Note: the PDK is modified. The flow below ran on ASAP7 with modified .lib files, in which the cells' delays, pin capacitances and power were randomly rescaled. The results are therefore not those of the original ASAP7. The other PDK files (.lef, .gds, wire RC) are unchanged.

<file path="src/rtl/fp_addsub_seq_pkg.sv">
`default_nettype none
// ============================================================================
// Module      : fp_pkg
// Description : Shared types and constant helpers for the sequential
//               floating-point add/subtract engine.
//               - fp_state_e    : FSM state encoding
//               - fp_unpacked_t : sign/exponent/fraction view of a default
//                                 (binary32-shaped) word
//               - fp_inf_word / fp_qnan_word : canonical +Inf / qNaN bit
//                                 patterns for any exponent/mantissa width,
//                                 returned in a wide vector for the caller
//                                 to size-cast
// Revision    : 1.0  initial release
// ============================================================================
package fp_pkg;

    localparam int FP_EXP_W_DEF = 8;
    localparam int FP_MAN_W_DEF = 23;

    typedef enum logic [2:0] {
        ST_IDLE  = 3'd0,
        ST_ALIGN = 3'd1,
        ST_ADD   = 3'd2,
        ST_NORM  = 3'd3,
        ST_PACK  = 3'd4,
        ST_DONE  = 3'd5
    } fp_state_e;

    typedef struct packed {
        logic                    sign;
        logic [FP_EXP_W_DEF-1:0] exp;
        logic [FP_MAN_W_DEF-1:0] frac;
    } fp_unpacked_t;

    // +Inf: exponent all ones, fraction zero, sign zero.
    function automatic logic [127:0] fp_inf_word(input int exp_w, input int man_w);
        logic [127:0] v;
        v = ((128'd1 << exp_w) - 128'd1) << man_w;
        return v;
    endfunction

    // Canonical quiet NaN: +Inf pattern with the fraction MSB set.
    function automatic logic [127:0] fp_qnan_word(input int exp_w, input int man_w);
        return fp_inf_word(exp_w, man_w) | (128'd1 << (man_w - 1));
    endfunction

endpackage
`default_nettype wire

</file>
<file path="src/rtl/fp_addsub_seq_if.sv">
`default_nettype none
// ============================================================================
// Module      : fp_addsub_seq_if
// Description : Byte-load / start-done handshake bundle of fp_addsub_seq.
//   load_en, load_sel, load_idx, load_data : byte write into operand A/B
//   clr                                    : zero both operands
//   start, op_sub                          : launch A+B (0) or A-B (1)
//   busy, done                             : operation in flight / 1-cycle done
//   result, flag_ovf, flag_unf, flag_inv   : packed result and status
//   state_o                                : one-hot {DONE,PACK,NORM,ADD,ALIGN}
//   master = front end driving loads/start, slave = the engine.
// Revision    : 1.0  initial release
// ============================================================================
interface fp_addsub_seq_if #(
    parameter int EXP_W  = 8,
    parameter int MAN_W  = 23,
    parameter int BYTE_W = 8
);
    localparam int W     = 1 + EXP_W + MAN_W;
    localparam int NL    = W / BYTE_W;
    localparam int IDX_W = (NL > 1) ? $clog2(NL) : 1;

    logic              load_en;
    logic              load_sel;
    logic [IDX_W-1:0]  load_idx;
    logic [BYTE_W-1:0] load_data;
    logic              clr;
    logic              start;
    logic              op_sub;
    logic              busy;
    logic              done;
    logic [W-1:0]      result;
    logic              flag_ovf;
    logic              flag_unf;
    logic              flag_inv;
    logic [4:0]        state_o;

    modport master (
        output load_en, load_sel, load_idx, load_data, clr, start, op_sub,
        input  busy, done, result, flag_ovf, flag_unf, flag_inv, state_o
    );

    modport slave (
        input  load_en, load_sel, load_idx, load_data, clr, start, op_sub,
        output busy, done, result, flag_ovf, flag_unf, flag_inv, state_o
    );
endinterface
`default_nettype wire

</file>
<file path="src/rtl/fp_addsub_seq_loader.sv">
`default_nettype none
// ============================================================================
// Module      : fp_operand_loader
// Description : Two byte-addressable W-bit operand registers.
//   clk, reset          : clock, async active-high reset (clears operands)
//   busy                : engine running; loads and clr are ignored
//   load_en/sel/idx/data: replace one byte lane of A (sel=0) or B (sel=1)
//   clr                 : zero both operands, takes priority over load_en
//   op_a, op_b          : current operand values
// Revision    : 1.0  initial release
// ============================================================================
module fp_operand_loader #(
    parameter int W      = 32,
    parameter int BYTE_W = 8,
    parameter int IDX_W  = 2
) (
    input  logic              clk,
    input  logic              reset,
    input  logic              busy,
    input  logic              load_en,
    input  logic              load_sel,
    input  logic [IDX_W-1:0]  load_idx,
    input  logic [BYTE_W-1:0] load_data,
    input  logic              clr,
    output logic [W-1:0]      op_a,
    output logic [W-1:0]      op_b
);
    localparam int NL = W / BYTE_W;

    logic [BYTE_W-1:0] r_a [NL];
    logic [BYTE_W-1:0] r_b [NL];

    always_ff @(posedge clk or posedge reset) begin
        if (reset) begin
            for (int i = 0; i < NL; i++) begin
                r_a[i] <= '0;
                r_b[i] <= '0;
            end
        end else if (!busy) begin
            if (clr) begin
                for (int i = 0; i < NL; i++) begin
                    r_a[i] <= '0;
                    r_b[i] <= '0;
                end
            end else if (load_en) begin
                for (int i = 0; i < NL; i++) begin
                    if (load_idx == IDX_W'(i)) begin
                        if (load_sel) r_b[i] <= load_data;
                        else          r_a[i] <= load_data;
                    end
                end
            end
        end
    end

    for (genvar g = 0; g < NL; g++) begin : g_lane
        assign op_a[g*BYTE_W +: BYTE_W] = r_a[g];
        assign op_b[g*BYTE_W +: BYTE_W] = r_b[g];
    end

endmodule
`default_nettype wire

</file>
<file path="src/rtl/fp_addsub_seq.sv">
`default_nettype none
// ============================================================================
// Module      : fp_addsub_seq
// Description : Multi-cycle floating-point add/subtract engine.
//   clk   : system clock, rising edge
//   reset : asynchronous active-high reset, aborts any operation
//   bus   : fp_addsub_seq_if.slave (byte loads, start/busy/done, result,
//           ovf/unf/inv flags, one-hot state)
//   Flow: IDLE -> ALIGN -> ADD -> NORM (1..n) -> PACK -> DONE -> IDLE.
//   Denormal inputs are read as zero; rounding is toward zero.
// Revision    : 1.0  initial release
// ============================================================================
module fp_addsub_seq
    import fp_pkg::*;
#(
    parameter int EXP_W  = 8,
    parameter int MAN_W  = 23,
    parameter int BYTE_W = 8,
    parameter int GRD_W  = 3
) (
    input  logic           clk,
    input  logic           reset,
    fp_addsub_seq_if.slave bus
);
    localparam int W     = 1 + EXP_W + MAN_W;
    localparam int NL    = W / BYTE_W;
    localparam int IDX_W = (NL > 1) ? $clog2(NL) : 1;
    localparam int SIG_W = MAN_W + 1;          // hidden one + fraction
    localparam int EXT_W = SIG_W + GRD_W;      // significand with guard bits
    localparam int SUM_W = EXT_W + 1;          // plus carry

    localparam logic [W-1:0]     C_QNAN     = W'(fp_qnan_word(EXP_W, MAN_W));
    localparam logic [W-1:0]     C_PINF     = W'(fp_inf_word(EXP_W, MAN_W));
    localparam logic [EXP_W-1:0] C_EXP_ONES = '1;

    localparam logic [2:0] S_IDLE  = ST_IDLE;
    localparam logic [2:0] S_ALIGN = ST_ALIGN;
    localparam logic [2:0] S_ADD   = ST_ADD;
    localparam logic [2:0] S_NORM  = ST_NORM;
    localparam logic [2:0] S_PACK  = ST_PACK;
    localparam logic [2:0] S_DONE  = ST_DONE;

    logic [2:0]       r_state;
    logic [W-1:0]     r_opa, r_opb;
    logic             r_spec, r_spec_inv, r_unf;
    logic [W-1:0]     r_spec_word;
    logic             r_sx, r_sy, r_sign;
    logic [EXP_W-1:0] r_exp;
    logic [EXT_W-1:0] r_mx, r_my;
    logic [SUM_W-1:0] r_sum;
    logic [W-1:0]     r_result;
    logic             r_ovf_q, r_unf_q, r_inv_q;

    logic             w_busy;
    logic [W-1:0]     w_op_a, w_op_b;

    assign w_busy = (r_state != S_IDLE);

    fp_operand_loader #(
        .W      (W),
        .BYTE_W (BYTE_W),
        .IDX_W  (IDX_W)
    ) u_loader (
        .clk       (clk),
        .reset     (reset),
        .busy      (w_busy),
        .load_en   (bus.load_en),
        .load_sel  (bus.load_sel),
        .load_idx  (bus.load_idx),
        .load_data (bus.load_data),
        .clr       (bus.clr),
        .op_a      (w_op_a),
        .op_b      (w_op_b)
    );

    // ---------------- ALIGN datapath (from snapshotted operands) ----------
    logic                   w_sa, w_sb;
    logic [EXP_W-1:0]       w_ea, w_eb;
    logic [MAN_W-1:0]       w_fa, w_fb;
    logic                   w_a_nan, w_b_nan, w_a_inf, w_b_inf, w_a_zero, w_b_zero;
    logic [EXP_W+MAN_W-1:0] w_mag_a, w_mag_b;
    logic                   w_a_ge_b, w_special, w_spec_inv;
    logic [W-1:0]           w_spec_word;
    logic [SIG_W-1:0]       w_sig_a, w_sig_b;
    logic [EXP_W-1:0]       w_ex, w_ey, w_shift;
    logic [EXT_W-1:0]       w_extx, w_exty, w_exty_sh;
    logic                   w_sx, w_sy;
    logic [SUM_W-1:0]       w_sum;

    assign {w_sa, w_ea, w_fa} = r_opa;
    assign {w_sb, w_eb, w_fb} = r_opb;

    assign w_a_nan  = (w_ea == C_EXP_ONES) && (w_fa != '0);
    assign w_b_nan  = (w_eb == C_EXP_ONES) && (w_fb != '0);
    assign w_a_inf  = (w_ea == C_EXP_ONES) && (w_fa == '0);
    assign w_b_inf  = (w_eb == C_EXP_ONES) && (w_fb == '0);
    assign w_a_zero = (w_ea == '0);
    assign w_b_zero = (w_eb == '0);

    // Magnitude compare with denormals flushed so they never win over zero.
    assign w_mag_a  = w_a_zero ? '0 : {w_ea, w_fa};
    assign w_mag_b  = w_b_zero ? '0 : {w_eb, w_fb};
    assign w_a_ge_b = (w_mag_a >= w_mag_b);

    assign w_sig_a  = w_a_zero ? '0 : {1'b1, w_fa};
    assign w_sig_b  = w_b_zero ? '0 : {1'b1, w_fb};

    assign w_sx     = w_a_ge_b ? w_sa : w_sb;
    assign w_sy     = w_a_ge_b ? w_sb : w_sa;
    assign w_ex     = w_a_ge_b ? w_ea : w_eb;
    assign w_ey     = w_a_ge_b ? w_eb : w_ea;
    assign w_extx   = EXT_W'(w_a_ge_b ? w_sig_a : w_sig_b) << GRD_W;
    assign w_exty   = EXT_W'(w_a_ge_b ? w_sig_b : w_sig_a) << GRD_W;
    assign w_shift  = w_ex - w_ey;
    assign w_exty_sh = (int'(w_shift) >= EXT_W) ? '0 : (w_exty >> w_shift);

    assign w_special = w_a_nan | w_b_nan | w_a_inf | w_b_inf;

    always_comb begin
        w_spec_word = C_QNAN;
        w_spec_inv  = 1'b1;
        if (w_a_nan || w_b_nan) begin
            w_spec_word = C_QNAN;
            w_spec_inv  = 1'b1;
        end else if (w_a_inf && w_b_inf) begin
            // B already carries the effective sign, so differing signs mean Inf-Inf.
            if (w_sa == w_sb) begin
                w_spec_word = {w_sa, C_PINF[W-2:0]};
                w_spec_inv  = 1'b0;
            end
        end else if (w_a_inf) begin
            w_spec_word = {w_sa, C_PINF[W-2:0]};
            w_spec_inv  = 1'b0;
        end else if (w_b_inf) begin
            w_spec_word = {w_sb, C_PINF[W-2:0]};
            w_spec_inv  = 1'b0;
        end
    end

    // X is the larger magnitude, so the difference never goes negative.
    assign w_sum = (r_sx == r_sy) ? ({1'b0, r_mx} + {1'b0, r_my})
                                  : ({1'b0, r_mx} - {1'b0, r_my});

    // ---------------- FSM and registered datapath -------------------------
    always_ff @(posedge clk or posedge reset) begin
        if (reset) begin
            r_state     <= S_IDLE;
            r_opa       <= '0;
            r_opb       <= '0;
            r_spec      <= 1'b0;
            r_spec_inv  <= 1'b0;
            r_spec_word <= '0;
            r_unf       <= 1'b0;
            r_sx        <= 1'b0;
            r_sy        <= 1'b0;
            r_sign      <= 1'b0;
            r_exp       <= '0;
            r_mx        <= '0;
            r_my        <= '0;
            r_sum       <= '0;
            r_result    <= '0;
            r_ovf_q     <= 1'b0;
            r_unf_q     <= 1'b0;
            r_inv_q     <= 1'b0;
        end else begin
            case (r_state)
                S_IDLE: begin
                    if (bus.start) begin
                        r_opa   <= w_op_a;
                        r_opb   <= {w_op_b[W-1] ^ bus.op_sub, w_op_b[W-2:0]};
                        r_unf   <= 1'b0;
                        r_state <= S_ALIGN;
                    end
                end
                S_ALIGN: begin
                    r_spec      <= w_special;
                    r_spec_word <= w_spec_word;
                    r_spec_inv  <= w_spec_inv;
                    r_sx        <= w_sx;
                    r_sy        <= w_sy;
                    r_exp       <= w_ex;
                    r_mx        <= w_extx;
                    r_my        <= w_exty_sh;
                    r_state     <= w_special ? S_PACK : S_ADD;
                end
                S_ADD: begin
                    r_sum   <= w_sum;
                    r_sign  <= (w_sum == '0) ? 1'b0 : r_sx;
                    r_state <= S_NORM;
                end
                S_NORM: begin
                    if (r_sum[SUM_W-1]) begin
                        r_sum   <= r_sum >> 1;
                        r_exp   <= r_exp + EXP_W'(1);
                        r_state <= S_PACK;
                    end else if (r_sum[EXT_W-1] || (r_sum == '0)) begin
                        r_state <= S_PACK;
                    end else if (r_exp <= EXP_W'(1)) begin
                        // Next left shift would leave the normal range: flush.
                        r_sum   <= '0;
                        r_unf   <= 1'b1;
                        r_state <= S_PACK;
                    end else begin
                        r_sum <= r_sum << 1;
                        r_exp <= r_exp - EXP_W'(1);
                    end
                end
                S_PACK: begin
                    r_ovf_q <= 1'b0;
                    r_unf_q <= 1'b0;
                    r_inv_q <= 1'b0;
                    if (r_spec) begin
                        r_result <= r_spec_word;
                        r_inv_q  <= r_spec_inv;
                    end else if (!r_sum[EXT_W-1]) begin
                        r_result <= {r_sign, {(W-1){1'b0}}};
                        r_unf_q  <= r_unf;
                    end else if (r_exp == C_EXP_ONES) begin
                        r_result <= {r_sign, C_PINF[W-2:0]};
                        r_ovf_q  <= 1'b1;
                    end else begin
                        // Guard bits dropped: round toward zero.
                        r_result <= {r_sign, r_exp, r_sum[EXT_W-2:GRD_W]};
                    end
                    r_state <= S_DONE;
                end
                S_DONE:  r_state <= S_IDLE;
                default: r_state <= S_IDLE;
            endcase
        end
    end

    // ---------------- outputs ---------------------------------------------
    always_comb begin
        bus.state_o = 5'b00000;
        case (r_state)
            S_ALIGN: bus.state_o = 5'b00001;
            S_ADD:   bus.state_o = 5'b00010;
            S_NORM:  bus.state_o = 5'b00100;
            S_PACK:  bus.state_o = 5'b01000;
            S_DONE:  bus.state_o = 5'b10000;
            default: bus.state_o = 5'b00000;
        endcase
    end

    assign bus.busy     = w_busy;
    assign bus.done     = (r_state == S_DONE);
    assign bus.result   = r_result;
    assign bus.flag_ovf = r_ovf_q;
    assign bus.flag_unf = r_unf_q;
    assign bus.flag_inv = r_inv_q;

endmodule
`default_nettype wire

</file>
<file path="src/flat_wrapper.sv">
// flat-port wrapper written by rule: the top's interface ports become plain ports
module fp_addsub_seq_flat import fp_pkg::*;
#(
    parameter int EXP_W  = 8,
    parameter int MAN_W  = 23,
    parameter int BYTE_W = 8,
    parameter int GRD_W  = 3
)
  (clk, reset, bus_load_en, bus_load_sel, bus_load_idx, bus_load_data, bus_clr, bus_start, bus_op_sub, bus_busy, bus_done, bus_result, bus_flag_ovf, bus_flag_unf, bus_flag_inv, bus_state_o);
  fp_addsub_seq_if #(.EXP_W(EXP_W), .MAN_W(MAN_W), .BYTE_W(BYTE_W)) bus_i ();
  input  logic clk;
  input  logic reset;
  input wire logic [$bits(bus_i.load_en)-1:0] bus_load_en;
  input wire logic [$bits(bus_i.load_sel)-1:0] bus_load_sel;
  input wire logic [$bits(bus_i.load_idx)-1:0] bus_load_idx;
  input wire logic [$bits(bus_i.load_data)-1:0] bus_load_data;
  input wire logic [$bits(bus_i.clr)-1:0] bus_clr;
  input wire logic [$bits(bus_i.start)-1:0] bus_start;
  input wire logic [$bits(bus_i.op_sub)-1:0] bus_op_sub;
  output wire logic [$bits(bus_i.busy)-1:0] bus_busy;
  output wire logic [$bits(bus_i.done)-1:0] bus_done;
  output wire logic [$bits(bus_i.result)-1:0] bus_result;
  output wire logic [$bits(bus_i.flag_ovf)-1:0] bus_flag_ovf;
  output wire logic [$bits(bus_i.flag_unf)-1:0] bus_flag_unf;
  output wire logic [$bits(bus_i.flag_inv)-1:0] bus_flag_inv;
  output wire logic [$bits(bus_i.state_o)-1:0] bus_state_o;
  assign bus_i.load_en = bus_load_en;
  assign bus_i.load_sel = bus_load_sel;
  assign bus_i.load_idx = bus_load_idx;
  assign bus_i.load_data = bus_load_data;
  assign bus_i.clr = bus_clr;
  assign bus_i.start = bus_start;
  assign bus_i.op_sub = bus_op_sub;
  assign bus_busy = bus_i.busy;
  assign bus_done = bus_i.done;
  assign bus_result = bus_i.result;
  assign bus_flag_ovf = bus_i.flag_ovf;
  assign bus_flag_unf = bus_i.flag_unf;
  assign bus_flag_inv = bus_i.flag_inv;
  assign bus_state_o = bus_i.state_o;
  fp_addsub_seq #(.EXP_W(EXP_W), .MAN_W(MAN_W), .BYTE_W(BYTE_W), .GRD_W(GRD_W)) u_core (.clk(clk), .reset(reset), .bus(bus_i));
endmodule
</file>
<file path="config.mk">
export PLATFORM = asap7
export DESIGN_NAME = fp_addsub_seq_flat
export DESIGN_NICKNAME = d
export VERILOG_FILES = /design/src/rtl/fp_addsub_seq_pkg.sv /design/src/rtl/fp_addsub_seq_if.sv /design/src/rtl/fp_addsub_seq_loader.sv /design/src/rtl/fp_addsub_seq.sv /design/src/flat_wrapper.sv
export SDC_FILE = /design/constraint.sdc
export NUM_CORES = 1
export LEC_CHECK = 0
export ABC_AREA = 0
export ABC_CLOCK_PERIOD_IN_PS = 1790
export BUFFER_PORTS_ARGS = -buffer_cell BUFx2_ASAP7_75t_R
export CORE_MARGIN = 1
export CORE_UTILIZATION = 60
export CORNER = TC
export CTS_BUF_LIST = BUFx16f_ASAP7_75t_R
export DETAILED_ROUTE_END_ITERATION = 10
export HOLD_SLACK_MARGIN = 6.0
export PLACE_DENSITY = 0.79
export RECOVER_POWER = 100
export REMOVE_ABC_BUFFERS = 1
export SYNTH_ARGS = -nofsm -noshare
export SYNTH_HDL_FRONTEND = slang
export SYNTH_SLANG_ARGS = --single-unit
export TC_NLDM_LIB_FILES = /design/modified/asap7sc7p5t_AO_RVT_TT_nldm_211120.lib /design/modified/asap7sc7p5t_INVBUF_RVT_TT_nldm_220122.lib /design/modified/asap7sc7p5t_OA_RVT_TT_nldm_211120.lib /design/modified/asap7sc7p5t_SIMPLE_RVT_TT_nldm_211120.lib /design/modified/asap7sc7p5t_SEQ_RVT_TT_nldm_220123.lib
</file>
<file path="constraint.sdc">
# times in ps, capacitances in fF
create_clock -name clk -period 1790 [get_ports clk]
set_input_delay 179 -clock clk [delete_from_list [all_inputs] [get_ports clk]]
set_output_delay 179 -clock clk [all_outputs]
set_load 1 [all_outputs]
</file>
<file path="asap7_excerpts/config.mk">
# Excerpt of asap7/config.mk
# The design's config.mk overrides what is set with ?=.
export DONT_USE_CELLS          = *x1p*_ASAP7* *xp*_ASAP7*
export DONT_USE_CELLS          += SDF* ICG*
export IO_PLACER_H             ?= M4
export IO_PLACER_V             ?= M5
export MIN_ROUTING_LAYER       ?= M2
export MIN_CLK_ROUTING_LAYER   ?= M4
export MAX_ROUTING_LAYER       ?= M7
</file>
<file path="asap7_excerpts/tech.lef">
# Excerpt of asap7/lef/asap7_tech_1x_201209.lef
LAYER M1
  TYPE ROUTING ;
  DIRECTION VERTICAL ;
  PITCH 0.036 ;
  WIDTH 0.018 ;
END M1
LAYER M2
  TYPE ROUTING ;
  DIRECTION HORIZONTAL ;
  WIDTH 0.018 ;
  PITCH 0.045 0.036 ;
END M2
LAYER M3
  TYPE ROUTING ;
  DIRECTION VERTICAL ;
  PITCH 0.036 ;
  WIDTH 0.018 ;
END M3
LAYER M4
  TYPE ROUTING ;
  DIRECTION HORIZONTAL ;
  PITCH 0.048 ;
  WIDTH 0.024 ;
END M4
LAYER M5
  TYPE ROUTING ;
  DIRECTION VERTICAL ;
  PITCH 0.048 ;
  WIDTH 0.024 ;
END M5
LAYER M6
  TYPE ROUTING ;
  DIRECTION HORIZONTAL ;
  PITCH 0.064 ;
  WIDTH 0.032 ;
END M6
LAYER M7
  TYPE ROUTING ;
  DIRECTION VERTICAL ;
  PITCH 0.064 ;
  WIDTH 0.032 ;
  TYPE ROUTING ;
  DIRECTION VERTICAL ;
END M7
# Excerpt of asap7/lef/asap7sc7p5t_28_R_1x_220121a.lef
SITE asap7sc7p5t
  CLASS CORE ;
  SIZE 0.054 BY 0.270 ;
END asap7sc7p5t
</file>
<file path="asap7_excerpts/setRC.tcl">
# Excerpt of asap7/setRC.tcl
# kohm/um and fF/um, for estimates until the routed wires are extracted.
set_layer_rc -layer M2 -resistance 4.62311E-02 -capacitance 1.84542E-01
set_layer_rc -layer M3 -resistance 3.63251E-02 -capacitance 1.53955E-01
set_layer_rc -layer M4 -resistance 2.03083E-02 -capacitance 1.89434E-01
set_layer_rc -layer M5 -resistance 1.93005E-02 -capacitance 1.71593E-01
set_layer_rc -layer M6 -resistance 1.18619E-02 -capacitance 1.76146E-01
set_layer_rc -layer M7 -resistance 1.25311E-02 -capacitance 1.47030E-01
set_wire_rc -signal -resistance 3.23151E-02 -capacitance 1.73323E-01
set_wire_rc -clock -resistance 5.13971E-02 -capacitance 1.44549E-01
</file>
<file path="asap7_excerpts/modified/cells.lib">
/* Modified .lib (not the original ASAP7 values) */
/* An excerpt, not the whole library; the values are the modified ones that the flow read. It holds,
   for a selection of cell families, the type with the most total area after synthesis (run 1). Some
   cells of the worst setup path after synthesis (run 1) are included. Some of that path's arcs have
   their delay table, with only the index points near the path's slews and loads. Of an arc's
   conditions, only those that set its delay on the path are kept. Further tables are examples, with
   their first few index points only. Units and nominal conditions, the same in each file, are given
   once. Other cells, attributes and tables are omitted. */
/* /design/modified/asap7sc7p5t_AO_RVT_TT_nldm_211120.lib (modified) */
library (asap7sc7p5t_AO_RVT_TT_nldm_211120) {
  delay_model : table_lookup;
  capacitive_load_unit (1,ff);
  leakage_power_unit : "1pW";
  time_unit : "1ps";
  voltage_unit : "1V";
  input_threshold_pct_fall : 50;
  input_threshold_pct_rise : 50;
  nom_voltage : 0.7;
  output_threshold_pct_fall : 50;
  output_threshold_pct_rise : 50;
  slew_lower_threshold_pct_fall : 10;
  slew_lower_threshold_pct_rise : 10;
  slew_upper_threshold_pct_fall : 90;
  slew_upper_threshold_pct_rise : 90;
  lu_table_template (delay_template_7x7_x1) {
    variable_1 : input_net_transition;
    variable_2 : total_output_net_capacitance;
  }
  power_lut_template (power_template_7x7_x1) {
    variable_1 : input_transition_time;
    variable_2 : total_output_net_capacitance;
  }
  cell (AO21x1_ASAP7_75t_R) {
    area : 0.08748;
    leakage_power () {
      value : 67.9465;
    }
    pin (Y) {
      direction : output;
      function : "(A1 * A2) + (B)";
      timing () {
        related_pin : "B";
        timing_sense : positive_unate;
        timing_type : combinational;
        when : "(!A1 * A2)";
        cell_rise (delay_template_7x7_x1) {
          index_1 ("10, 20");
          index_2 ("0.72, 1.44, 2.88");
          values ( \
            "10.7051, 12.8377, 16.8757", \
            "12.7533, 14.8923, 18.9386" \
          );
        }
      }
      internal_power () {
        related_pin : "B";
        when : "(!A1 * !A2)";
        rise_power (power_template_7x7_x1) {
          index_1 ("5, 10, 20");
          index_2 ("0.72, 1.44");
          values ( \
            "0.0990506, 0.103023", \
            "0.0949738, 0.0987223", \
            "0.0909793, 0.0941385" \
          );
        }
      }
    }
    pin (A1) {
      direction : input;
      capacitance : 0.628308;
    }
    pin (A2) {
      direction : input;
      capacitance : 0.644123;
    }
    pin (B) {
      direction : input;
      capacitance : 0.644933;
    }
  }
}
/* /design/modified/asap7sc7p5t_INVBUF_RVT_TT_nldm_220122.lib (modified) */
library (asap7sc7p5t_INVBUF_RVT_TT_nldm_211120) {
  lu_table_template (delay_template_7x7_x1) {
    variable_1 : input_net_transition;
    variable_2 : total_output_net_capacitance;
  }
  cell (BUFx2_ASAP7_75t_R) {
    area : 0.0729;
    leakage_power () {
      value : 85.9484;
    }
    pin (Y) {
      direction : output;
      function : "A";
    }
    pin (A) {
      direction : input;
      capacitance : 0.518251;
    }
  }
  cell (BUFx6f_ASAP7_75t_R) {
    area : 0.1458;
    pin (Y) {
      direction : output;
      function : "A";
      timing () {
        related_pin : "A";
        timing_sense : positive_unate;
        timing_type : combinational;
        cell_fall (delay_template_7x7_x1) {
          index_1 ("5, 10, 20");
          index_2 ("5.76, 11.52, 23.04");
          values ( \
            "12.1299, 14.6489, 19.1455", \
            "13.3573, 15.8814, 20.3848", \
            "15.7309, 18.2553, 22.748" \
          );
        }
      }
    }
    pin (A) {
      direction : input;
      capacitance : 1.16678;
    }
  }
  cell (INVx1_ASAP7_75t_R) {
    area : 0.04374;
    leakage_power () {
      value : 44.5082;
    }
    pin (Y) {
      direction : output;
      function : "!A";
      timing () {
        related_pin : "A";
        timing_sense : negative_unate;
        timing_type : combinational;
        cell_rise (delay_template_7x7_x1) {
          index_1 ("5, 10, 20");
          index_2 ("0.72, 1.44");
          values ( \
            "7.52879, 10.727", \
            "9.4823, 12.6613", \
            "12.6366, 16.6428" \
          );
        }
      }
    }
    pin (A) {
      direction : input;
      capacitance : 0.588932;
    }
  }
}
/* /design/modified/asap7sc7p5t_OA_RVT_TT_nldm_211120.lib (modified) */
library (asap7sc7p5t_OA_RVT_TT_nldm_211120) {
  lu_table_template (delay_template_7x7_x1) {
    variable_1 : input_net_transition;
    variable_2 : total_output_net_capacitance;
  }
  power_lut_template (power_template_7x7_x1) {
    variable_1 : input_transition_time;
    variable_2 : total_output_net_capacitance;
  }
  cell (OA21x2_ASAP7_75t_R) {
    area : 0.10206;
    leakage_power () {
      value : 208.052;
    }
    pin (Y) {
      direction : output;
      function : "(A1 * B) + (A2 * B)";
      timing () {
        related_pin : "A2";
        timing_sense : positive_unate;
        timing_type : combinational;
        cell_fall (delay_template_7x7_x1) {
          index_1 ("10, 20");
          index_2 ("1.44, 2.88");
          values ( \
            "27.8752, 31.7208", \
            "31.3724, 35.2165" \
          );
        }
      }
      internal_power () {
        related_pin : "B";
        when : "(!A1 * A2)";
        rise_power (power_template_7x7_x1) {
          index_1 ("5, 10");
          index_2 ("1.44, 2.88, 5.76");
          values ( \
            "0.211107, 0.221309, 0.231659", \
            "0.206607, 0.216501, 0.227116" \
          );
        }
      }
    }
    pin (A1) {
      direction : input;
      capacitance : 0.560231;
    }
    pin (A2) {
      direction : input;
      capacitance : 0.59074;
    }
    pin (B) {
      direction : input;
      capacitance : 0.578381;
    }
  }
}
/* /design/modified/asap7sc7p5t_SIMPLE_RVT_TT_nldm_211120.lib (modified) */
library (asap7sc7p5t_SIMPLE_RVT_TT_nldm_211120) {
  lu_table_template (delay_template_7x7_x1) {
    variable_1 : input_net_transition;
    variable_2 : total_output_net_capacitance;
  }
  cell (AND3x1_ASAP7_75t_R) {
    area : 0.08748;
    leakage_power () {
      value : 80.608;
    }
    pin (Y) {
      direction : output;
      function : "(A * B * C)";
    }
    pin (A) {
      direction : input;
      capacitance : 0.572062;
    }
    pin (B) {
      direction : input;
      capacitance : 0.536425;
    }
    pin (C) {
      direction : input;
      capacitance : 0.535721;
    }
  }
  cell (AND5x1_ASAP7_75t_R) {
    area : 0.11664;
    pin (Y) {
      direction : output;
      function : "(A * B * C * D * E)";
      timing () {
        related_pin : "B";
        timing_sense : positive_unate;
        timing_type : combinational;
        cell_fall (delay_template_7x7_x1) {
          index_1 ("5, 10, 20");
          index_2 ("5.76, 11.52");
          values ( \
            "23.522, 35.7177", \
            "24.698, 36.8904", \
            "27.1268, 39.3245" \
          );
        }
      }
    }
    pin (A) {
      direction : input;
      capacitance : 0.49999;
    }
    pin (B) {
      direction : input;
      capacitance : 0.453632;
    }
    pin (C) {
      direction : input;
      capacitance : 0.452732;
    }
    pin (D) {
      direction : input;
      capacitance : 0.454128;
    }
    pin (E) {
      direction : input;
      capacitance : 0.489873;
    }
  }
  cell (MAJx2_ASAP7_75t_R) {
    area : 0.13122;
    leakage_power () {
      value : 112.085;
    }
    pin (Y) {
      direction : output;
      function : "(A * B) + (A * C) + (B * C)";
      timing () {
        related_pin : "A";
        timing_sense : positive_unate;
        timing_type : combinational;
        cell_rise (delay_template_7x7_x1) {
          index_1 ("5, 10, 20");
          index_2 ("1.44, 2.88, 5.76");
          values ( \
            "16.791, 19.7705, 24.8295", \
            "17.934, 20.9076, 25.9663", \
            "20.4403, 23.4023, 28.4604" \
          );
        }
      }
    }
    pin (A) {
      direction : input;
      capacitance : 0.669332;
    }
    pin (B) {
      direction : input;
      capacitance : 1.26304;
    }
    pin (C) {
      direction : input;
      capacitance : 1.07409;
    }
  }
  cell (NAND2x1_ASAP7_75t_R) {
    area : 0.08748;
    leakage_power () {
      value : 87.5861;
    }
    pin (Y) {
      direction : output;
      function : "(!A) + (!B)";
      timing () {
        related_pin : "A";
        timing_sense : negative_unate;
        timing_type : combinational;
        cell_rise (delay_template_7x7_x1) {
          index_1 ("5, 10, 20");
          index_2 ("0.72, 1.44");
          values ( \
            "9.44316, 12.1406", \
            "11.0042, 13.7901", \
            "14.3331, 17.0666" \
          );
        }
      }
    }
    pin (A) {
      direction : input;
      capacitance : 0.851557;
    }
    pin (B) {
      direction : input;
      capacitance : 0.851685;
    }
  }
  cell (NOR2x1_ASAP7_75t_R) {
    area : 0.08748;
    leakage_power () {
      value : 45.1345;
    }
    pin (Y) {
      direction : output;
      function : "(!A * !B)";
      timing () {
        related_pin : "A";
        timing_sense : negative_unate;
        timing_type : combinational;
        cell_rise (delay_template_7x7_x1) {
          index_1 ("5, 10");
          index_2 ("0.72, 1.44");
          values ( \
            "7.12204, 9.27502", \
            "8.27587, 10.4459" \
          );
        }
      }
    }
    pin (A) {
      direction : input;
      capacitance : 0.921251;
    }
    pin (B) {
      direction : input;
      capacitance : 0.935806;
    }
  }
  cell (OR3x1_ASAP7_75t_R) {
    area : 0.08748;
    leakage_power () {
      value : 65.1991;
    }
    pin (Y) {
      direction : output;
      function : "(A) + (B) + (C)";
      timing () {
        related_pin : "A";
        timing_sense : positive_unate;
        timing_type : combinational;
        cell_rise (delay_template_7x7_x1) {
          index_1 ("5, 10");
          index_2 ("0.72, 1.44, 2.88");
          values ( \
            "10.3777, 12.7647, 17.3009", \
            "11.6847, 14.0672, 18.6106" \
          );
        }
      }
    }
    pin (A) {
      direction : input;
      capacitance : 0.703896;
    }
    pin (B) {
      direction : input;
      capacitance : 0.658144;
    }
    pin (C) {
      direction : input;
      capacitance : 0.658484;
    }
  }
  cell (TIEHIx1_ASAP7_75t_R) {
    area : 0.04374;
    leakage_power () {
      value : 0.464721;
    }
    pin (H) {
      direction : output;
      function : "1";
    }
  }
  cell (XNOR2x2_ASAP7_75t_R) {
    area : 0.16038;
    leakage_power () {
      value : 130.095;
    }
    pin (Y) {
      direction : output;
      function : "(A * B) + (!A * !B)";
      timing () {
        related_pin : "A";
        timing_sense : positive_unate;
        timing_type : combinational;
        when : "B";
        cell_rise (delay_template_7x7_x1) {
          index_1 ("5, 10, 20");
          index_2 ("1.44, 2.88");
          values ( \
            "15.4174, 18.0193", \
            "16.2303, 18.8319", \
            "17.8131, 20.4061" \
          );
        }
      }
    }
    pin (A) {
      direction : input;
      capacitance : 1.06019;
    }
    pin (B) {
      direction : input;
      capacitance : 1.02498;
    }
  }
}
/* /design/modified/asap7sc7p5t_SEQ_RVT_TT_nldm_220123.lib (modified) */
library (asap7sc7p5t_SEQ_RVT_TT_nldm_220123) {
  lu_table_template (delay_template_7x7) {
    variable_1 : input_net_transition;
    variable_2 : total_output_net_capacitance;
  }
  power_lut_template (passive_power_template_7x1) {
    variable_1 : input_transition_time;
  }
  cell (DFFASRHQNx1_ASAP7_75t_R) {
    area : 0.37908;
    leakage_power () {
      value : 268.356;
    }
    pin (QN) {
      direction : output;
      function : "IQN";
      timing () {
        related_pin : "CLK";
        timing_sense : non_unate;
        timing_type : rising_edge;
        cell_rise (delay_template_7x7) {
          index_1 ("5, 10");
          index_2 ("2.88, 5.76");
          values ( \
            "43.5511, 53.0028", \
            "44.7094, 54.1617" \
          );
        }
      }
    }
    pin (CLK) {
      direction : input;
      capacitance : 0.481415;
      internal_power () {
        when : "(!D * !RESETN * !SETN * !QN)";
        rise_power (passive_power_template_7x1) {
          index_1 ("5, 10");
          values ( \
            "0.328427, 0.324853" \
          );
        }
      }
    }
    pin (D) {
      direction : input;
      capacitance : 0.584146;
    }
    pin (RESETN) {
      direction : input;
      capacitance : 0.769382;
    }
    pin (SETN) {
      direction : input;
      capacitance : 1.12263;
    }
    ff (IQN,IQNN) {
      clear : "!SETN";
      clocked_on : "CLK";
      next_state : "!D";
      preset : "!RESETN";
    }
  }
}
</file>
# results with the modified .lib
After elaboration in Yosys (flattened, before gate mapping). Index checks and enable logic that the tools add are counted.

Equality and inequality tests: 21. Reduce and logical (&&, ||, !) cells: 40. Bitwise logic cells: 5. Order comparisons: 3. Shifts and indexed selects: 1. $add $sub $neg: 5. Multiplexer cells: 66.

Operators with widths (count): $mux 32 (10); $mux 31 (4); $mux 8 (15); $mux 28 (4); $mux 24 (4); $logic_not 28->1 (2); $pmux 28 s2 (1); $logic_not 23->1 (2); $reduce_bool 23->1 (2); $reduce_and 4->1 (8); $ge 31x31->1 (1); $add 27x27->28 (1); $sub 27x27->28 (1); $mux 27 (1); $shr 27x8->27 (1); $pmux 5 s5 (1); $eq 8x8->1 const B (3); $mux 1 (18); $reduce_bool 2->1 (9); $logic_not 8->1 (2); $pmux 8 s2 (1); $mux 3 (5); $pmux 3 s5 (1); $add 8x1->8 const B (1); 26 further kinds (43).

Input bits: 17. Word-level logic and storage cells: 168. Bits in registers: 291. Output and inout port bits: 42.

Logic depth before layout (Yosys ltp). Gate-level depths: netlist (run 1).

Depth in word-level cells: 7. Mapped depth: 21.

Modules after synthesis. From an unflattened synthesis (run 1), not the netlist that was laid out.

Cell total of the unflattened synthesis: 1958. Area total of the unflattened synthesis: 266.245 µm².

By module, submodules not included: fp_addsub_seq (area each 224.357 µm², cells each 1702, instances 1); fp_operand_loader (area each 41.888 µm², cells each 256, instances 1).

Worst setup path after synthesis (run 1). Ideal clock, no wire load.

Kind: reg2reg. Start: register u_core.r_opa[27]. End: register u_core.r_my[0]. Setup slack: 1287.9 ps. Cell stages (with the launch flop): 20. Arrival time: 488.1 ps. Library setup time: 13.9 ps. Data required time: 1776.1 ps. Buffers on the path: 4. Cells stage by stage: DFFASRHQNx1 -> AND4x1 -> BUFx4f -> AND2x2 -> BUFx6f -> OAI21x1 -> AND5x1 -> OA211x2 -> AO221x1 -> OA21x2 -> BUFx6f -> OA211x2 -> OA21x2 -> OA31x2 -> OAI21x1 -> BUFx2 -> AO31x2 -> AND5x1 -> AO21x1 -> OA211x2.

Word-level cells in the longest chain between the ends: 7.

Ends and longest elaborated chain: start: declaration (line fp_addsub_seq.sv:44) `logic [W-1:0] r_opa, r_opb;`; start signal: assignment (line fp_addsub_seq.sv:169) `r_opa <= w_op_a;`; $logic_not 8->1 (line fp_addsub_seq.sv:97) `assign w_a_zero = (w_ea == '0);`; $mux 31 (line fp_addsub_seq.sv:101) `assign w_mag_a = w_a_zero ? '0 : {w_ea, w_fa};`; $ge 31x31->1 (line fp_addsub_seq.sv:103) `assign w_a_ge_b = (w_mag_a >= w_mag_b);`; $mux 8, on equally long branches (line fp_addsub_seq.sv:110, fp_addsub_seq.sv:111); $sub 8x8->8 (line fp_addsub_seq.sv:114) `assign w_shift = w_ex - w_ey;`; $shr 27x8->27 or $ge 8x5->1 (tied branches) (line fp_addsub_seq.sv:115) `assign w_exty_sh = (int'(w_shift) >= EXT_W) ? '0 : (w_exty >> w_shift);`; $mux 27 * (line fp_addsub_seq.sv:115); end signal: assignment (line fp_addsub_seq.sv:183) `r_my <= w_exty_sh;`; end: declaration (line fp_addsub_seq.sv:49) `logic [EXT_W-1:0] r_mx, r_my;`.

Mark *: on every way between the ends. The rest lies on a longest branch, timed or not. A chain may end at the register's enable or synchronous reset.

Final worst setup path (run 1).
Start: register u_core.r_opa[24]. End: register u_core.r_my[1].

The elaborated chain is that of the path after synthesis.

Cells and area after synthesis (run 1), for the excerpt's cell types.
Instances and area: DFFASRHQNx1 (count 261, area of all instances 98.940 µm²); AO21x1 (count 201, area of all instances 17.583 µm²); OA21x2 (count 135, area of all instances 13.778 µm²); BUFx2 (count 141, area of all instances 10.279 µm²); AND3x1 (count 104, area of all instances 9.098 µm²); NOR2x1 (count 100, area of all instances 8.748 µm²); XNOR2x2 (count 54, area of all instances 8.661 µm²); NAND2x1 (count 93, area of all instances 8.136 µm²); INVx1 (count 152, area of all instances 6.648 µm²); MAJx2 (count 38, area of all instances 4.986 µm²); OR3x1 (count 44, area of all instances 3.849 µm²); AND5x1 (count 20, area of all instances 2.333 µm²); BUFx6f (count 5, area of all instances 0.729 µm²); TIEHIx1 (count 1, area of all instances 0.044 µm²); other types (30) (count 630, area of all instances 77.609 µm²); all cells (count 1979, area of all instances 271.421 µm²).

Slew, load and delay along the worst setup path after synthesis (run 1). Ideal clock, no wire load.

Kind: reg2reg. Clock arrival at the launching flip-flop: 0.0 ps.

Arc by arc: DFFASRHQNx1 (arc CLK->QN, edges rise->rise, input transition 0.0 ps, load capacitance 4.36 fF, arc delay 47.2 ps); AND4x1 (arc A->Y, edges rise->rise, input transition 34.6 ps, load capacitance 0.97 fF, arc delay 23.0 ps); BUFx4f (arc A->Y, edges rise->rise, input transition 11.2 ps, load capacitance 10.99 fF, arc delay 18.3 ps); AND2x2 (arc A->Y, edges rise->rise, input transition 18.7 ps, load capacitance 2.13 fF, arc delay 16.0 ps); BUFx6f (arc A->Y, edges rise->rise, input transition 9.6 ps, load capacitance 7.76 fF, arc delay 13.5 ps); OAI21x1 (arc A2->Y, edges rise->fall, input transition 10.5 ps, load capacitance 0.88 fF, arc delay 10.8 ps); AND5x1 (arc B->Y, edges fall->fall, input transition 17.0 ps, load capacitance 0.92 fF, arc delay 16.2 ps); OA211x2 (arc C->Y, edges fall->fall, input transition 6.9 ps, load capacitance 0.54 fF, arc delay 39.0 ps); AO221x1 (arc B2->Y, edges fall->fall, input transition 13.9 ps, load capacitance 1.55 fF, arc delay 23.4 ps); OA21x2 (arc A2->Y, edges fall->fall, input transition 12.3 ps, load capacitance 1.17 fF, arc delay 27.9 ps); BUFx6f (arc A->Y, edges fall->fall, input transition 11.6 ps, load capacitance 6.35 fF, arc delay 14.0 ps); OA211x2 (arc A1->Y, edges fall->fall, input transition 8.0 ps, load capacitance 1.21 fF, arc delay 35.3 ps); OA21x2 (arc A2->Y, edges fall->fall, input transition 16.4 ps, load capacitance 1.55 fF, arc delay 30.4 ps); OA31x2 (arc A2->Y, edges fall->fall, input transition 13.0 ps, load capacitance 0.96 fF, arc delay 27.4 ps); OAI21x1 (arc A2->Y, edges fall->rise, input transition 13.0 ps, load capacitance 5.24 fF, arc delay 33.5 ps); BUFx2 (arc A->Y, edges rise->rise, input transition 57.9 ps, load capacitance 8.91 fF, arc delay 31.4 ps); AO31x2 (arc A1->Y, edges rise->rise, input transition 29.0 ps, load capacitance 0.98 fF, arc delay 17.9 ps); AND5x1 (arc E->Y, edges rise->rise, input transition 8.0 ps, load capacitance 0.64 fF, arc delay 26.2 ps); AO21x1 (arc B->Y, edges rise->rise, input transition 10.4 ps, load capacitance 0.49 fF, arc delay 10.1 ps); OA211x2 (arc A1->Y, edges rise->rise, input transition 6.4 ps, load capacitance 0.58 fF, arc delay 26.6 ps).

Arrival time: 488.1 ps. Data required time: 1776.1 ps. Setup slack: 1287.9 ps.

# results with the modified .lib
==> impl_metrics.json, run 1 <==
{
  "ys_seq_area_frac": 0.365,
  "startpoint_type": "register",
  "vias": 19800,
  "crit_type": "reg2reg",
  "n_antenna_cell": 0,
  "cts_tree": "built",
  "hp-start": "u_core.u_loader.op_a[8]",
  "synth_cells": 1979,
  "drv_cap": 1,
  "rows": 78,
  "ys_ff_latch": 261,
  "cts_made_buffers": 17,
  "place_congestion": 0.600,
  "slew_violations": 176,
  "htreeDepth": 1,
  "wl_per_cell_um": 2.48,
  "yosys_warnings": 1,
  "netlist_area_um2": 271,
  "port_buffers": 58,
  "syn_avg_cell_area_um2": 0.137,
  "arrival_ps": 804,
  "start_util": 0.607,
  "final_cell_mix": "DFFASRHQNx1 (261), TIEHIx1 (261), AO21x1 (201), INVx1 (152)",
  "routed_wl_mm": 5.80,
  "worst_clock_skew_ps": 7.57,
  "grt_usage": 0.127,
  "setup.worst_path.start": "u_core.r_opa[24]",
  "synth_async_sr_flop_share": 1.00,
  "fmax_mhz": 1310,
  "nNetsFinal": 2189,
  "worstPathRequired_ps": 1833,
  "drtPass1Iterations": 6,
  "grt_pass1_vias": 17100,
  "core-area_um2": 447,
  "cts.sinks": 261,
  "worst_pin_slew_ps": 458,
  "cp-end-kind": "register",
  "grt_pass1_wl_mm": 9.03,
  "hold_buffers": 0,
  "path_clk_slew_ps": 12,
  "drc": 0,
  "areaGrowthSynthToFinish_pct": 6.28,
  "finalHoldViolCount": 0,
  "period_needed_ps": 761,
  "synth_cell_type_count": 44,
  "grt_max_degree": 155,
  "fp.dieArea_um2": 541,
  "outcome": "finished, violations left",
  "final_antenna_net_count": 0,
  "rsz0062_at_grt": "false",
  "place_hpwl_mm": 4.30,
  "cts_max_path_buffers": 3,
  "ioPinCount": 59,
  "nFillCells": 2273,
  "cp_max_fo": 60,
  "violations": "capacitance limit, slew limit",
  "clk_latency_ps": 50,
  "setup_viol": 0,
  "fin_setup_tns_ps": 0,
  "drive_above_1_share": 0.275,
  "r2r_start": "u_core.r_opa[24]",
  "post_cts_resized": 0,
  "grt-ovfl-total": 0,
  "root_buffer": "BUFx16f",
  "die_y_um": 23.3,
  "min_path_type": "reg2reg",
  "drt_iter0_markers": 724,
  "viasPerCell": 8.46,
  "period_share": 0.425,
  "die_x_um": 23.3,
  "synth_top_flop_cell": "DFFASRHQNx1",
  "cts_setup_buffers": 0,
  "max_slew_margin": -0.430
}
flip-flops by register name, summed over array words and instances (netlist names), 3 cells and up:
register	cells
u_core.bus.result	32
u_core.r_opa	32
u_core.r_opb	32
u_core.u_loader.op_a	32
u_core.u_loader.op_b	32
u_core.r_sum	28
u_core.r_my	27
u_core.r_mx	24
u_core.r_exp	8
u_core.r_spec_word	3
u_core.r_state	3
stage by stage:
stage / cell area, um^2 / setup WS [ps] / util / instances / hold WS, ps
2_1_floorplan: 271 / 777 / - / 2081 / 36.2
3_3_place_gp: 281 / 1094 / 0.628 / 2307 / 38.0
3_5_place_dp: 281 / 1084 / 0.628 / 2307 / 38.6
4_1_cts: 289 / 1080 / 0.646 / 2337 / 38.0
5_1_grt: 288 / 1017 / 0.645 / 2338 / 38.9
6_report: 288 / 1029 / 0.645 / 2338 / 37.8
critical path: stages, from the launching register on:
cell and delay [ps]:
DFFASRHQNx1 52, AND4x1 87, NAND2x1 72, AO32x1 37, AOI21x1 10, AND5x1 27
AND4x1 23, OAI21x1 10, BUFx2 46, NAND2x1 76, BUFx2 71, OAI21x1 34
OA211x2 50, OA211x2 39, AO221x1 21, OA211x2 40, AO211x2 17
worst paths after layout:
check | end | slack [ps] | cells past startpoint
worst min-delay path | u_core.r_opa[8] | 38 | 1
worst max-delay path | u_core.r_my[1] | 1029 | 16
worst max register to register | u_core.r_my[1] | 1029 | 16
worst min register to register | u_core.r_opa[8] | 38 | 1
max in group asynchronous | u_core.r_mx[11] | 1179 | 4
min in group asynchronous | u_core.u_loader.op_b[19] | 267 | 2
synth_stat cells (3+ instances only):
| cell type | count | area, um^2 |
|---|---|---|
| AOI22x1 | 4 | 0.583 |
| XOR2x2 | 25 | 4.01 |
| OA22x2 | 6 | 0.875 |
| OAI22x1 | 28 | 4.08 |
| AOI211x1 | 9 | 1.57 |
| NAND2x1 | 93 | 8.14 |
| AND4x1 | 50 | 5.10 |
| MAJx2 | 38 | 4.99 |
| BUFx2 | 141 | 10.3 |
| NOR2x1 | 100 | 8.75 |
| AND5x1 | 20 | 2.33 |
| OA31x2 | 8 | 1.75 |
| AO21x1 | 201 | 17.6 |
| OA211x2 | 90 | 10.5 |
| OR2x2 | 35 | 3.06 |
| AO31x2 | 20 | 4.67 |
| AO222x2 | 4 | 0.700 |
| XNOR2x2 | 54 | 8.66 |
| BUFx6f | 5 | 0.729 |
| AND3x1 | 104 | 9.10 |
| OR5x1 | 6 | 0.700 |
| AO32x1 | 28 | 3.27 |
| AO211x2 | 7 | 1.63 |
| AOI21x1 | 135 | 15.7 |
| OR3x1 | 44 | 3.85 |
| OAI21x1 | 38 | 4.43 |
| DFFASRHQNx1 | 261 | 98.9 |
| AO221x1 | 15 | 2.19 |
| AO22x1 | 14 | 1.84 |
| AND2x2 | 70 | 6.12 |
| OA21x2 | 135 | 13.8 |
| BUFx3 | 9 | 0.787 |
| NOR3x1 | 5 | 0.802 |
| INVx1 | 152 | 6.65 |
| OR4x1 | 10 | 1.02 |
| BUFx4f | 3 | 0.350 |
layout make-up:
cell class                      count  area (um^2)  share of cell area
Sequential cell                   261         98.9               0.343
Inverter                          152         6.65              0.0230
Multi-Input combinational cell   1407          154               0.533
Clock inverter                     12         2.29             0.00794
Tie cell                          261         11.4              0.0396
Timing Repair Buffer               71         5.21              0.0180
Tap cell                          156         4.55              0.0158
Clock buffer                       18         5.77              0.0200
kinds of logic after synthesis:
group | after synthesis | share of synthesized area
flops | 261 | 0.365
other cells | 1 | 0.000161
simple gates | 539 | 0.182
fa+ha+maj | 39 | 0.0191
compound gates | 750 | 0.319
xor+xnor | 79 | 0.0467
buf+inv | 310 | 0.0692
routing by layer:
layer	share of wire	routed length, um	vias up	track usage
M4	0.099	576	126	0.0173
M2	0.35	2030	11100	0.306
M3	0.52	3040	1386	0.271
M1	-	-	7200	-
M5	0.026	150	2	0.0222
M7	0	0	-	0
M6	0.00052	3	0	0
Power of run 1 is not shown: default switching activity piles up to over one toggle a cycle in this logic, so the estimate is an artifact.
==> run 2, diff against run 1 <==
--- a/config.mk
+++ b/config.mk
@@ -5,8 +5,8 @@
 export SDC_FILE = /design/constraint.sdc
 export NUM_CORES = 1
 export LEC_CHECK = 0
-export ABC_AREA = 0
-export ABC_CLOCK_PERIOD_IN_PS = 1790
+export ABC_AREA = 1
+export ABC_CLOCK_PERIOD_IN_PS = 757
 export BUFFER_PORTS_ARGS = -buffer_cell BUFx2_ASAP7_75t_R
 export CORE_MARGIN = 1
 export CORE_UTILIZATION = 60
==> constraint.sdc (replaced) <==
# times in ps, capacitances in fF
create_clock -name clk -period 757 [get_ports clk]
set_input_delay 75.7 -clock clk [delete_from_list [all_inputs] [get_ports clk]]
set_output_delay 75.7 -clock clk [all_outputs]
set_load 1 [all_outputs]
# results with the modified .lib
==> run 2 against run 1 <==
  * Register-to-register slack got worse by 940 ps
  * Die area grew 2.1%
  * Fmax is 14% higher
  * Critical path type unchanged
  * Via count rose by 3.6%
  * Highest routed layer is now M5
  * The run still ends with capacitance limit, slew limit unresolved
  * Flip-flop and latch count is the same
  * Sequential share of layout area shrank 0.96 points
==> impl_metrics.json, run 2 <==
{
  "cts_tree": "built",
  "reg2reg_to": "u_core.r_my[6]",
  "final_common_cell": "INVx1",
  "synth_top_area_share": 0.356,
  "worst_pin_slew_ps": 412,
  "multi_input_area_um2": 154,
  "hold_buffers": 0,
  "start_util": 0.607,
  "seqCellArea_um2": 98.9,
  "drv_cap": 2,
  "dp_cells": 2583,
  "holdPathStages": 1,
  "r2r_setup_slack_ps": 91,
  "synth_largest_area_cell": "DFFASRHQNx1",
  "wl_per_cell_um": 2.24,
  "cp_max_fo": 28,
  "fmax_mhz": 1500,
  "die_y_um": 23.5,
  "areaGrowthSynthToFinish_pct": 6.86,
  "yosysMostFrequentCell": "INVx1",
  "synthTopCellsByArea": "DFFASRHQNx1 (36%), AO21x1 (10%), NOR2x1 (7.2%), AOI21x1 (6.9%), AND3x1 (5.9%)",
  "netlist_area_um2": 278,
  "place_congestion": 0.606,
  "die_x_um": 23.5,
  "outcome": "finished, violations left",
  "wl_m2_mm": 2.07,
  "synth_cells": 2211,
  "synth_cell_type_count": 41,
  "worst_clock_skew_ps": 6.13,
  "drive_above_1_share": 0.132,
  "grt_pass1_wl_mm": 9.25,
  "drtPass1Iterations": 4,
  "ioPinCount": 59,
  "rsz0062_at_grt": "false",
  "synth_top_flop_cell": "DFFASRHQNx1",
  "port_buffers": 58,
  "cts_made_buffers": 17,
  "cp-end-kind": "register",
  "post_cts_resized": 0,
  "nNetsFinal": 2462,
  "crit_type": "reg2reg",
  "place_hpwl_mm": 4.54,
  "cts_max_path_buffers": 3,
  "finalHoldViolCount": 0,
  "drc": 0,
  "n_antenna_cell": 0,
  "ys_ff_latch": 261,
  "synth_commonest_cells": "INVx1 (338), AO21x1 (328), DFFASRHQNx1 (261)",
  "rows": 79,
  "startpoint_type": "register",
  "path_clk_slew_ps": 13,
  "syn_avg_cell_area_um2": 0.126,
  "fp.dieArea_um2": 553,
  "routed_wl_mm": 5.84,
  "violations": "capacitance limit, slew limit",
  "grt_max_degree": 121,
  "max_slew_margin": -0.286,
  "stdcell_count": 2613,
  "clk_latency_ps": 50,
  "wl_m4_um": 623,
  "nFillCells": 2468,
  "root_buffer": "BUFx16f",
  "r2r_start": "u_core.r_opa[23]",
  "setup_viol": 0,
  "cts_setup_buffers": 0,
  "cts.sinks": 261,
  "final_cell_mix": "INVx1 (339), AO21x1 (328), DFFASRHQNx1 (261), TIEHIx1 (261), NOR2x1 (230)",
  "hp-start": "u_core.r_spec_word[22]",
  "vias": 20500,
  "min_to": "u_core.r_spec_word[22]",
  "drt_iter0_markers": 561,
  "grt_usage": 0.125,
  "htreeDepth": 1,
  "min_path_type": "reg2reg",
  "arrival_ps": 707,
  "core-area_um2": 457,
  "worstPathRequired_ps": 798,
  "slew_violations": 266,
  "ys_seq_area_frac": 0.356,
  "viasPerCell": 7.84,
  "ff2ff_path_depth": 21,
  "period_share": 0.880,
  "grt_pass1_vias": 18100,
  "grt-ovfl-total": 0,
  "yosys_warnings": 1,
  "final_antenna_net_count": 0,
  "period_needed_ps": 666,
  "synth_async_sr_flop_share": 1.00,
  "dr_wl_m3_mm": 3.01
}
==> run 2: logic make-up after synthesis <==
group,count (synthesis),share of synthesized area
flip-flops,261,0.356
other,1,0.000157
AO/OA/AOI/OAI,733,0.285
AND/OR/NAND/NOR,671,0.226
XOR/XNOR,68,0.0394
buffers and inverters,469,0.0898
adder cells (fa/ha/maj),8,0.00404
==> run 2: routing by layer <==
| layer | vias to the layer above | part of all wire | GRT usage |
|---|---|---|---|
| M7 | - | 0 | 0 |
| M5 | 0 | 0.023 | 0.0203 |
| M3 | 1384 | 0.52 | 0.266 |
| M6 | 0 | 0 | 0 |
| M1 | 7690 | - | - |
| M2 | 11300 | 0.35 | 0.304 |
| M4 | 97 | 0.11 | 0.0177 |
==> run 2: worst max path at each step <==
stage,startpoint,endpoint,slack [ps],cells past startpoint
4_1_cts,u_core.r_opa[23],u_core.r_my[1],142,26
5_1_grt,u_core.r_opa[23],u_core.r_my[6],72,21
2_1_floorplan,reset,u_core.bus.flag_inv,-153,1
3_3_place_gp,u_core.r_opa[23],u_core.r_my[1],157,26
6_report,u_core.r_opa[23],u_core.r_my[6],91,21
3_5_place_dp,u_core.r_opa[23],u_core.r_my[2],148,26
==> run 2: worst max-delay path, stage by stage (launching register included) <==
cell and delay, ps:
DFFASRHQNx1 55, NAND2x2 13, NOR2x2 50, AOI21x1 38, XOR2x1 24, NAND2x1 15, NOR2x2 13, NAND2x1 15
AO21x1 15, AOI21x1 21, NOR2x1 66, INVx1 114, BUFx2 43, AO32x1 32, AOI21x1 12, AOI21x1 13
NAND2x1 18, AO21x1 15, AND3x1 17, NOR2x1 8, NAND2x1 17, NAND2x2 8
==> run 2: metrics by stage <==
stage / instance area, um^2 / hold slack (ps) / util / setup TNS, ps / worst slack [ps]
final: 297 / 38.6 / 0.649 / 0 / 91.2
after global routing: 297 / 40.1 / 0.649 / 0 / 71.8
after detailed placement: 290 / 39.1 / 0.634 / 0 / 148
after global placement: 290 / 38.2 / 0.634 / 0 / 157
after CTS: 297 / 38.9 / 0.650 / 0 / 142
after floorplan: 280 / 36.6 / - / -39980 / -153
==> run 2: final cells by class <==
cell class / instances / area share
Inverter: 348 / 0.0518
Tap cell: 158 / 0.0155
Sequential cell: 261 / 0.333
Clock buffer: 18 / 0.0195
Timing Repair Buffer: 75 / 0.0190
Tie cell: 261 / 0.0385
Multi-Input combinational cell: 1480 / 0.518
Clock inverter: 12 / 0.00447
Power of run 2 is left out for the same reason.
